--- src/rtl/traffic_light_fsm.sv ---
// traffic_light_fsm
// Main/side intersection controller with a pedestrian walk phase and a night
// flash mode. Phase durations are counted in upstream timer ticks. Every lamp
// output comes straight from a flop. The next-state block below works out the
// next lamp values, so the lamps change on the same edge as the state.

module traffic_light_fsm #(
  parameter int GREEN_MAIN_TICKS = 10,
  parameter int GREEN_SIDE_TICKS = 6,
  parameter int YELLOW_TICKS     = 3,
  parameter int ALLRED_TICKS     = 1,
  parameter int WALK_TICKS       = 5,
  parameter int CNT_W            = 8
) (
  input  logic       clk,
  input  logic       rst,
  input  logic       tick,
  input  logic       ped_req,
  input  logic       night_mode,
  output logic [2:0] main_light,
  output logic [2:0] side_light,
  output logic       walk,
  output logic       ped_pending,
  output logic [2:0] state_dbg
);

  typedef enum logic [2:0] {
    MG  = 3'd0,  // main green
    MY  = 3'd1,  // main yellow
    AR1 = 3'd2,  // all red, main -> side
    SG  = 3'd3,  // side green
    SY  = 3'd4,  // side yellow
    AR2 = 3'd5,  // all red, side -> main / walk
    PW  = 3'd6,  // pedestrian walk
    FL  = 3'd7   // night flash
  } state_t;

  // Lamp codes are {red, yellow, green}.
  localparam logic [2:0] LAMP_R   = 3'b100;
  localparam logic [2:0] LAMP_Y   = 3'b010;
  localparam logic [2:0] LAMP_G   = 3'b001;
  localparam logic [2:0] LAMP_OFF = 3'b000;

  // A duration of 0 would never expire, so it is treated as 1 tick.
  function automatic logic [CNT_W-1:0] to_cnt(input int t);
    return (t <= 0) ? CNT_W'(1) : CNT_W'(t);
  endfunction

  // Phase length, in ticks, loaded into the counter when a state is entered.
  // FL ignores the counter because it is left by night_mode going low.
  function automatic logic [CNT_W-1:0] phase_len(input state_t s);
    case (s)
      MG:      return to_cnt(GREEN_MAIN_TICKS);
      MY, SY:  return to_cnt(YELLOW_TICKS);
      AR1, AR2: return to_cnt(ALLRED_TICKS);
      SG:      return to_cnt(GREEN_SIDE_TICKS);
      PW:      return to_cnt(WALK_TICKS);
      default: return CNT_W'(1);
    endcase
  endfunction

  state_t           state, state_nx;
  logic [CNT_W-1:0] rem, rem_nx;
  logic             flash, flash_nx;   // 1 = flash lamps lit
  logic             pend_nx;
  logic [2:0]       main_nx, side_nx;
  logic             walk_nx;
  logic             last;

  assign last      = (rem == CNT_W'(1));
  assign state_dbg = state;

  // Next state, phase counter, flash phase and pedestrian latch.
  always_comb begin
    // NOTE: every signal gets a default before any branch. This keeps the
    // block purely combinational, so no latch is inferred.
    state_nx = state;
    rem_nx   = rem;
    flash_nx = flash;
    pend_nx  = ped_pending;

    // A request is latched on any clock except during the walk it would be served by.
    if (ped_req && state != PW) pend_nx = 1'b1;

    if (tick) begin
      case (state)
        MG:  if (night_mode || last) state_nx = MY;
        MY:  if (last) state_nx = AR1;
        AR1: if (last) state_nx = SG;
        SG:  if (night_mode || last) state_nx = SY;
        SY:  if (last) state_nx = AR2;
        // The walk decision uses the pending value held before this edge.
        AR2: if (last) state_nx = night_mode ? FL : (ped_pending ? PW : MG);
        PW:  if (last) state_nx = night_mode ? FL : MG;
        FL:  if (!night_mode) state_nx = AR2;
             else             flash_nx = ~flash;
        default: state_nx = AR2;
      endcase

      if (state_nx != state) begin
        rem_nx   = phase_len(state_nx);
        flash_nx = 1'b1;
      end else if (state != FL) begin
        rem_nx = rem - CNT_W'(1);
      end
    end

    // Entering the walk serves the request. A press on this same edge is dropped.
    if (state_nx == PW && state != PW) pend_nx = 1'b0;
  end

  // Lamp decode from the next state, so the lamps can be registered.
  always_comb begin
    main_nx = LAMP_R;
    side_nx = LAMP_R;
    walk_nx = 1'b0;
    case (state_nx)
      MG: main_nx = LAMP_G;
      MY: main_nx = LAMP_Y;
      SG: side_nx = LAMP_G;
      SY: side_nx = LAMP_Y;
      PW: walk_nx = 1'b1;
      FL: begin
        main_nx = flash_nx ? LAMP_Y : LAMP_OFF;
        side_nx = flash_nx ? LAMP_R : LAMP_OFF;
      end
      default: ;
    endcase
  end

  // State and output registers. Reset starts in the AR2 clearance phase.
  always_ff @(posedge clk) begin
    // NOTE: clocked state uses non-blocking assignments only. All flops then
    // update together, and readers in other blocks see the values from before the edge.
    if (rst) begin
      state       <= AR2;
      rem         <= to_cnt(ALLRED_TICKS);
      flash       <= 1'b1;
      ped_pending <= 1'b0;
      main_light  <= LAMP_R;
      side_light  <= LAMP_R;
      walk        <= 1'b0;
    end else begin
      state       <= state_nx;
      rem         <= rem_nx;
      flash       <= flash_nx;
      ped_pending <= pend_nx;
      main_light  <= main_nx;
      side_light  <= side_nx;
      walk        <= walk_nx;
    end
  end

endmodule
--- config.mk ---
export PLATFORM = asap7
export DESIGN_NAME = traffic_light_fsm
export DESIGN_NICKNAME = d
export VERILOG_FILES = /design/src/rtl/traffic_light_fsm.sv
export SDC_FILE = /design/constraint.sdc
export NUM_CORES = 1
export LEC_CHECK = 0
export BUFFER_PORTS_ARGS = -buffer_cell BUFx2_ASAP7_75t_R
export CAP_MARGIN = 20
export CORE_MARGIN = 0.75
export CORE_UTILIZATION = 65
export CORNER = WC
export CTS_BUF_LIST = BUFx8_ASAP7_75t_R
export CTS_CLUSTER_DIAMETER = 15
export DETAILED_ROUTE_END_ITERATION = 7
export PLACE_DENSITY_LB_ADDON = 0.15
export SETUP_SLACK_MARGIN = 15.0
export SLEW_MARGIN = 15
export SYNTH_ARGS = -nofsm -noshare
export SYNTH_HDL_FRONTEND = slang
export SYNTH_SLANG_ARGS = --single-unit
--- constraint.sdc ---
# times in ps, capacitances in fF
create_clock -name clk -period 780 [get_ports clk]
set_clock_uncertainty 20 [all_clocks]
set_input_delay 78 -clock clk [delete_from_list [all_inputs] [get_ports clk]]
set_output_delay 78 -clock clk [all_outputs]
set_load 1 [all_outputs]
==> results of run 1 <==
## state kept, by name, summed over array words and instances (netlist names)
name	flops
rem	8
main_light	3
side_light	3
state_dbg	3
flash	1
ped_pending	1
walk	1
## through the flow
| step | instances | hold slack, ps |
|---|---|---|
| after floorplan | 186 | 75.6 |
| after CTS | 236 | 42.2 |
| after detailed placement | 232 | 84.2 |
| after global routing | 236 | 45.2 |
| final | 236 | 40.5 |
| after global placement | 232 | 81.9 |
## cells in the mapped netlist, drive strengths merged, types with 5 or more instances
cell type	instances	area, µm²
OA21	12	1.22
AND4	5	0.510
AND2	8	0.700
BUF	14	1.28
OR3	14	1.22
AO21	13	1.14
INV	19	0.846
NOR2	9	0.787
AND3	11	0.977
NAND2	13	1.14
DFFHQN	20	5.83
OR2	9	0.787
## final timing paths
check | start | to | slack, ps | cells past startpoint
max | rem[3]$_SDFFE_PP0P_ | side_light[2]$_SDFF_PP1_ | 218 | 7
min | rst | rem[3]$_SDFFE_PP0P_ | 41 | 2
min reg2reg | rem[2]$_SDFFE_PP0P_ | rem[2]$_SDFFE_PP0P_ | 85 | 1
max reg2reg | rem[3]$_SDFFE_PP0P_ | side_light[2]$_SDFF_PP1_ | 218 | 7
## cell type report
cell class	instances	area (µm²)	area share
multi-input combinational	133	14.1	0.590
clock inverter	1	0.0729	0.00304
sequential	20	5.83	0.243
tap	42	1.22	0.0511
timing repair buffer	18	1.31	0.0548
inverter	19	0.846	0.0353
clock buffer	3	0.525	0.0219
## placed cells by master (no fill, tap or decap), drive strengths merged
cell    instances
XNOR2           1
AO221           2
AOI221          2
BUF            21
OR5             1
OA31            3
OA33            1
INV            20
OA211           4
OR4             3
OR2             9
NAND2          13
AND4            5
DFFHQN         20
OAI21           3
AOI21           4
AO33            1
AO31            1
NOR2            9
AO32            3
OA21           12
OR3            14
AND2            8
OAI22           1
OA221           1
OA22            4
AND3           11
AO21           13
NAND3           3
AND5            1
## logic make-up (layout without fill, tap and decap cells)
group | count (synthesis) | after routing | share of synthesized area
simple gates | 77 | 77 | 0.323
flops | 20 | 20 | 0.264
buf+inv | 33 | 41 | 0.0963
xor+xnor | 1 | 1 | 0.00726
compound gates | 55 | 55 | 0.309
## report_power, final
part / switching (W) / total [W] / internal (W)
combinational: 0.0000682 / 0.000134 / 0.0000654
clock: 0.00000827 / 0.0000190 / 0.0000107
sequential: 0.00000946 / 0.0000474 / 0.0000379
total: 0.0000860 / 0.000200 / 0.000114
## routing by layer
| metal | track usage | share of wire | vias up |
|---|---|---|---|
| M1 | - | - | 680 |
| M4 | 0.0162 | 0.11 | 18 |
| M3 | 0.214 | 0.50 | 134 |
| M2 | 0.253 | 0.36 | 957 |
| M6 | 0 | 0 | 0 |
| M5 | 0.0298 | 0.028 | 0 |
| M7 | 0 | 0 | - |
==> flow_metrics.py, run 1 <==
metrics = {
    "placement": {
        "port_buffers": 15,
        "post_dp_cell_area_um2": 23.4,
        "pre_cts_ws_ps": 225,
        "dp_hpwl_um": 311,
        "gp_congestion": 0.519,
    },
    "final_layout": {
        "postLayoutCellArea_um2": 24.0,
        "num_antenna_cells": 0,
        "n_fill_cell": 183,
        "fin_nets": 200,
        "final_util": 0.731,
        "area_growth_syn_to_layout_pct": 8.38,
        "drive_gt1_frac": 0.356,
    },
    "route": {
        "m4WireLength_um": 47,
        "vias": 1789,
        "drc_errors": 0,
        "post_drt_wl_per_cell_um": 1.81,
        "postRouteWirelength_um": 426,
        "via_per_inst": 7.58,
        "first_iter_violations": 35,
        "firstDrtPassIters": 2,
        "wl_m2_um": 153,
        "ant_nets": 0,
        "wl_m3_um": 214,
    },
    "sta": {
        "fin_crit_ps": 562,
        "hold_violations": 0,
        "rsz0062_at_grt": "false",
        "maxSlewHeadroom": 0.465,
        "tns_ps": 0,
        "worst_pin_slew_ps": 171,
        "period_share": 0.721,
        "maxSlewViolCount": 0,
        "worst_slack_ps": 218,
        "finalSetupViolCount": 0,
        "timing.fmax_mhz": 1780,
    },
    "floorplanning": {
        "dieArea_um2": 53.7,
        "ioPinCount": 16,
        "initial_utilization": 0.675,
        "die_x_um": 7.33,
        "std_cell_rows": 21,
        "die_height_um": 7.33,
        "coreArea_um2": 32.8,
    },
    "synth": {
        "ys_types": 34,
        "synth_area_um2": 22.1,
        "synth_top_flop_cell": "DFFHQNx1",
        "seq_area_frac_synth": 0.264,
        "syn-num-nets": 191,
        "synth_seq_cells": 20,
        "syn_avg_cell_area_um2": 0.119,
        "synthCells": 186,
        "yosysWarnings": 1,
        "ys_async_sr_fraction": 0,
    },
    "critical_path": {
        "path_max_fanout": 12,
        "crit_buf_inv": 1,
        "slowest_delay_ps": 111,
        "arrival_ps": 589,
        "critPathKind": "reg -> reg",
        "required_ps": 807,
        "crit_top_cell": "AND4x1",
        "cp_top_family": "simple AND/OR/NAND/NOR gates",
        "crit_chain": "AND4x1 > AND4x1 > BUFx2 > OA221x2 > OR2x2 > AO221x1 > OA22x2",
        "cp-end-kind": "flip-flop",
        "crit_slowest_cell": "AND4x1",
        "cp-start-kind": "flip-flop",
    },
    "clock_tree": {
        "root_buffer": "BUFx8",
        "cts_tree": "built",
        "insertion_delay_ps": 64,
        "numCtsBuffers": 3,
        "ctsHoldBuffers": 0,
        "cts_sinks": 20,
        "cts.path.max_buffers": 2,
        "cts_resized": 0,
        "path_clk_slew_ps": 24,
        "post-cts-setup-buffer-count": 0,
        "cts_max_level": 1,
    },
    "power": {
        "cellLeakagePower_nw": 270,
        "total_power_w": 0.000200,
        "ir_drop_uv": 5090,
        "powerDensity_mw_per_mm2": 8360,
    },
    "global_route": {
        "grt_pass1_vias": 1535,
        "grt_remaining_overflow": 0,
        "grt_first_pass_wirelength_um": 700,
        "grt_max_degree": 16,
        "grt.total_usage": 0.105,
    },
    "status": {
        "status": "completed",
    },
    "flow_run": {
        "drv_cap": 0,
    },
    "worst_hold_path": {
        "hp-class": "in -> reg",
    },
}
Power figures use the tool's default switching activity.
==> inputs of run 2 (changes only) <==
Settings changed: CORE_UTILIZATION 65 to 61.
Clock period 780 ps to 540 ps, I/O delays scaled along.
==> flow_metrics.py, run 2 (synthesis gave the netlist of run 1 again) <==
metrics = {
    "status": {
        "status": "completed",
    },
    "critical_path": {
        "required_ps": 565,
        "cp-start-kind": "flip-flop",
        "path_max_fanout": 11,
        "reg2reg_depth": 6,
        "crit_slowest_cell": "DFFHQNx1",
        "critPathKind": "reg -> reg",
        "crit_buf_inv": 1,
        "arrival_ps": 538,
        "crit_chain": "INVx1 > NAND2x1 > OA22x2 > AND4x1 > OR3x1 > OA31x2",
        "slowest_delay_ps": 124,
        "cp-end-kind": "flip-flop",
        "cp_top_family": "simple AND/OR/NAND/NOR gates",
        "worst-path-stages": 6,
    },
    "power": {
        "clock_power_share": 0.103,
        "cellLeakagePower_nw": 279,
        "comb_power_share": 0.677,
        "p_seq_frac": 0.220,
        "powerDensity_mw_per_mm2": 12100,
        "total_power_w": 0.000296,
        "p_sw_w": 0.000123,
        "internal_power_w": 0.000173,
        "sw_frac_of_total": 0.415,
        "ir_drop_uv": 4730,
    },
    "final_layout": {
        "n_fill_cell": 201,
        "drive_gt1_frac": 0.365,
        "num_antenna_cells": 0,
        "final_cell_mix": "DFFHQNx1, BUFx2, INVx1",
        "stdcell_count": 241,
        "fin_nets": 203,
        "final_util": 0.686,
        "area_growth_syn_to_layout_pct": 10.4,
        "largest_register_ffs": 8,
        "largest_register": "rem",
    },
    "floorplanning": {
        "dieArea_um2": 56.5,
        "die_height_um": 7.52,
        "std_cell_rows": 22,
        "die_x_um": 7.52,
        "ioPinCount": 16,
        "coreArea_um2": 35.6,
        "initial_utilization": 0.621,
    },
    "placement": {
        "gp_congestion": 0.528,
        "port_buffers": 15,
        "dp_cells": 237,
        "dp_hpwl_um": 332,
    },
    "flow_run": {
        "drv_cap": 0,
    },
    "sta": {
        "fin_crit_ps": 513,
        "timing.fmax_mhz": 1950,
        "maxSlewHeadroom": 0.555,
        "period_share": 0.949,
        "hold_violations": 0,
        "worst_pin_slew_ps": 143,
        "finalSetupViolCount": 0,
        "rsz0062_at_grt": "false",
        "tns_ps": 0,
        "maxSlewViolCount": 0,
    },
    "route": {
        "m4WireLength_um": 51,
        "ant_nets": 0,
        "drc_errors": 0,
        "wl_m2_um": 156,
        "via_per_inst": 7.16,
        "post_drt_wl_per_cell_um": 1.79,
        "postRouteWirelength_um": 431,
        "first_iter_violations": 28,
        "vias": 1725,
        "firstDrtPassIters": 2,
        "wl_m3_um": 220,
    },
    "worst_hold_path": {
        "hp-class": "in -> reg",
        "min_path_cells": 2,
    },
    "global_route": {
        "grt.total_usage": 0.0953,
        "grt_first_pass_wirelength_um": 691,
        "grt_max_degree": 23,
        "grt_remaining_overflow": 0,
        "grt_pass1_vias": 1572,
    },
    "clock_tree": {
        "path_clk_slew_ps": 23,
        "post-cts-setup-buffer-count": 0,
        "cts.path.max_buffers": 2,
        "numCtsBuffers": 3,
        "cts_sinks": 20,
        "root_buffer": "BUFx8",
        "ctsHoldBuffers": 0,
        "cts_resized": 0,
        "cts_tree": "built",
        "cts_max_level": 1,
        "insertion_delay_ps": 63,
    },
}
-- run 2: cell types whose count changed in the layout (fill, tap and decap cells not counted) --
cell	before	now
BUFx6f	0	1
INVx3	1	0
BUFx8	3	4
BUFx2	18	20
-- run 2: worst reg2reg max path: stages (launching register included) --
cell	delay [ps]
DFFHQNx1	124
INVx1	87
NAND2x1	63
OA22x2	48
AND4x1	60
OR3x1	45
OA31x2	47
-- run 2: per-layer routing --
metal | share of wire | global-route usage
M2 | 0.36 | 0.217
M3 | 0.51 | 0.203
M4 | 0.12 | 0.0241
M5 | 0.0070 | 0.0131
M6 | 0 | 0
M7 | 0 | 0
-- run 2: area by class of cell --
| type | count | area (µm²) | share of cell area |
|---|---|---|---|
| tap | 44 | 1.28 | 0.0526 |
| timing repair buffer | 21 | 1.60 | 0.0657 |
| sequential | 20 | 5.83 | 0.239 |
| inverter | 19 | 0.846 | 0.0346 |
| multi-input combinational | 133 | 14.1 | 0.579 |
| clock buffer | 4 | 0.700 | 0.0287 |
-- run 2: through the flow --
stage	hold WS [ps]	instance area, µm²	setup slack [ps]
6_report	15.3	24.4	27.4
4_1_cts	14.7	24.4	37.4
3_3_place_gp	80.2	23.7	52.7
5_1_grt	16.5	24.4	19.1
3_5_place_dp	81.1	23.7	41.6
2_1_floorplan	74.2	22.1	53.0
-- run 2: final timing paths --
check	start	end	slack (ps)
setup / recovery	state_dbg[1]$_SDFF_PP0_	ped_pending$_SDFFE_PP0P_	27
hold / removal	rst	rem[3]$_SDFFE_PP0P_	15
setup reg to reg	state_dbg[1]$_SDFF_PP0_	ped_pending$_SDFFE_PP0P_	27
hold reg to reg	rem[2]$_SDFFE_PP0P_	rem[2]$_SDFFE_PP0P_	83
-- run 2: power groups by stage --
stage,clock [W],combinational (W),sequential [W]
after floorplan,0,0.000185,0.0000639
after global placement,0,0.000197,0.0000659
after detailed placement,0,0.000199,0.0000662
after CTS,0.0000308,0.000199,0.0000651
after global routing,0.0000317,0.000210,0.0000659
final,0.0000305,0.000200,0.0000652
==> inputs of run 3 (changes only) <==
Settings changed: ABC_AREA from default to 1, SLEW_MARGIN 15 to 30.
==> flow_metrics.py, run 3 <==
metrics = {
    "status": {
        "status": "completed",
    },
    "synth": {
        "yosysWarnings": 1,
        "yosys-top-cells-area": "DFFHQNx1, AOI21x1, NOR2x1",
        "ys_async_sr_fraction": 0,
        "yosysTopAreaCellShare": 0.258,
        "yosysMostFrequentCell": "INVx1",
        "synthCells": 191,
        "synth_area_um2": 22.6,
        "syn_avg_cell_area_um2": 0.118,
        "synth_top_flop_cell": "DFFHQNx1",
        "synthTopCellsByCount": "INVx1, AOI21x1, DFFHQNx1, NOR2x1, NAND2x1",
        "ys_types": 26,
        "syn-num-nets": 196,
        "synth_top_cell_by_area": "DFFHQNx1",
        "seq_area_frac_synth": 0.258,
        "synth_seq_cells": 20,
    },
    "sta": {
        "fin_crit_ps": 520,
        "period_share": 0.962,
        "hold_violations": 0,
        "timing.fmax_mhz": 1920,
        "tns_ps": 0,
        "worst_pin_slew_ps": 80.3,
        "rsz0062_at_grt": "true",
        "finalSetupViolCount": 0,
        "maxSlewHeadroom": 0.749,
        "maxSlewViolCount": 0,
    },
    "final_layout": {
        "largest_register_ffs": 8,
        "layout_commonest_cell": "BUFx2",
        "num_antenna_cells": 0,
        "fin_nets": 235,
        "largest_register": "rem",
        "drive_gt1_frac": 0.376,
        "postLayoutCellArea_um2": 27.3,
        "stdcell_count": 273,
        "final_cell_mix": "BUFx2, INVx1, AOI21x1",
        "multiInputGateArea_um2": 14.9,
        "n_fill_cell": 197,
        "area_growth_syn_to_layout_pct": 20.6,
        "seq_area_um2": 5.83,
    },
    "clock_tree": {
        "path_clk_slew_ps": 25,
        "insertion_delay_ps": 64,
        "cts_tree": "built",
        "cts_sinks": 20,
        "root_buffer": "BUFx8",
        "cts_max_level": 1,
        "numCtsBuffers": 3,
        "cts.path.max_buffers": 2,
        "ctsHoldBuffers": 0,
    },
    "placement": {
        "post_dp_cell_area_um2": 25.6,
        "dp_hpwl_um": 319,
        "gp_congestion": 0.522,
        "dp_cells": 257,
        "port_buffers": 15,
    },
    "critical_path": {
        "reg2reg_depth": 11,
        "r2r_slack_ps": 20,
        "path_max_fanout": 4,
        "arrival_ps": 545,
        "cp-end-kind": "flip-flop",
        "critPathKind": "reg -> reg",
        "cp_top_family": "simple AND/OR/NAND/NOR gates",
        "slowest_delay_ps": 85,
        "cp-start-kind": "flip-flop",
        "r2r-end": "rem[5]$_SDFFE_PP0P_",
        "crit_slowest_cell": "DFFHQNx1",
        "worstReg2RegStart": "rem[4]$_SDFFE_PP0P_",
        "crit_buf_inv": 1,
        "crit_chain": "NAND2x1 > INVx1 > NAND2x1 > OAI21x1 > OR2x2 > NAND2x2 > NOR2x2 > XOR2x2 > NAND2x2 > AO21x2 > AOI21x1",
        "required_ps": 566,
    },
    "flow_run": {
        "drv_cap": 0,
    },
    "route": {
        "ant_nets": 0,
        "via_per_inst": 6.00,
        "first_iter_violations": 19,
        "postRouteWirelength_um": 398,
        "post_drt_wl_per_cell_um": 1.46,
        "firstDrtPassIters": 2,
        "vias": 1639,
        "drc_errors": 0,
    },
    "floorplanning": {
        "initial_utilization": 0.630,
        "die_x_um": 7.59,
        "std_cell_rows": 22,
        "coreArea_um2": 35.9,
        "die_height_um": 7.59,
        "ioPinCount": 16,
        "dieArea_um2": 57.6,
    },
    "global_route": {
        "grt_pass1_vias": 1547,
        "grt_max_degree": 13,
        "grt.total_usage": 0.0887,
        "grt_remaining_overflow": 0,
        "grt_first_pass_wirelength_um": 654,
    },
    "worst_hold_path": {
        "hp-class": "in -> reg",
        "min_from": "rst",
        "min_to": "rem[1]$_SDFFE_PP0P_",
        "min_path_cells": 2,
    },
    "power": {
        "powerDensity_mw_per_mm2": 12000,
        "cellLeakagePower_nw": 319,
        "ir_drop_uv": 3830,
    },
}
[run 3: cells by family after synthesis]
family | Yosys count | share of synthesized area
and+or+nand+nor | 77 | 0.349
xor gates and xnor gates | 10 | 0.0709
AOI/OAI and AO/OA | 46 | 0.228
DFF | 20 | 0.258
buffers and inverters | 38 | 0.0941
[run 3: layout make-up]
type,count,area share
tap,44,0.0470
clock buffer,3,0.0192
inverter,32,0.0567
sequential,20,0.214
timing repair buffer,40,0.116
multi-input combinational,133,0.545
clock inverter,1,0.00267
[run 3: power breakdown]
part / total [W] / internal (W) / leakage, nW / switching, W
sequential: 0.0000571 / 0.0000507 / 56.7 / 0.00000641
clock: 0.0000270 / 0.0000154 / 11.0 / 0.0000116
combinational: 0.000243 / 0.000104 / 251 / 0.000139
[run 3: how the worst max path moves through the flow]
stage,slack [ps],to,cells past startpoint,startpoint
finish,20,rem[5]$_SDFFE_PP0P_,11,rem[4]$_SDFFE_PP0P_
global route,0.4,rem[5]$_SDFFE_PP0P_,11,rem[4]$_SDFFE_PP0P_
CTS,14,rem[0]$_SDFFE_PP1P_,12,rem[5]$_SDFFE_PP0P_
detailed placement,2,rem[1]$_SDFFE_PP0P_,13,rem[0]$_SDFFE_PP1P_
global placement,11,rem[0]$_SDFFE_PP1P_,13,rem[0]$_SDFFE_PP1P_
floorplan,14,rem[5]$_SDFFE_PP0P_,11,rem[0]$_SDFFE_PP1P_
[run 3: metal layers]
| layer | vias up | global-route usage | routed length (µm) |
|---|---|---|---|
| M1 | 677 | - | - |
| M2 | 896 | 0.186 | 151 |
| M3 | 49 | 0.199 | 220 |
| M4 | 17 | 0.0174 | 15 |
| M5 | 0 | 0.0237 | 10 |
| M6 | 0 | 0 | 0 |
| M7 | - | 0 | 0 |
[run 3: through the flow]
stage	hold slack, ps	util	total power, W	worst slack, ps
final	4.16	0.759	0.000327	20.4
after global routing	5.46	0.759	0.000340	0.412
after CTS	4.53	0.737	0.000314	14.4
after detailed placement	76.4	0.712	0.000277	2.32
after global placement	75.4	0.712	0.000275	11.2
after floorplan	68.4	-	0.000248	13.9
[run 3: timing repair]
item / in CTS / in global routing
setup buffers: 3 / 9
gates resized for setup: 2 / 3
setup endpoints to repair: 6 / 10
pin swaps: 5 / 18
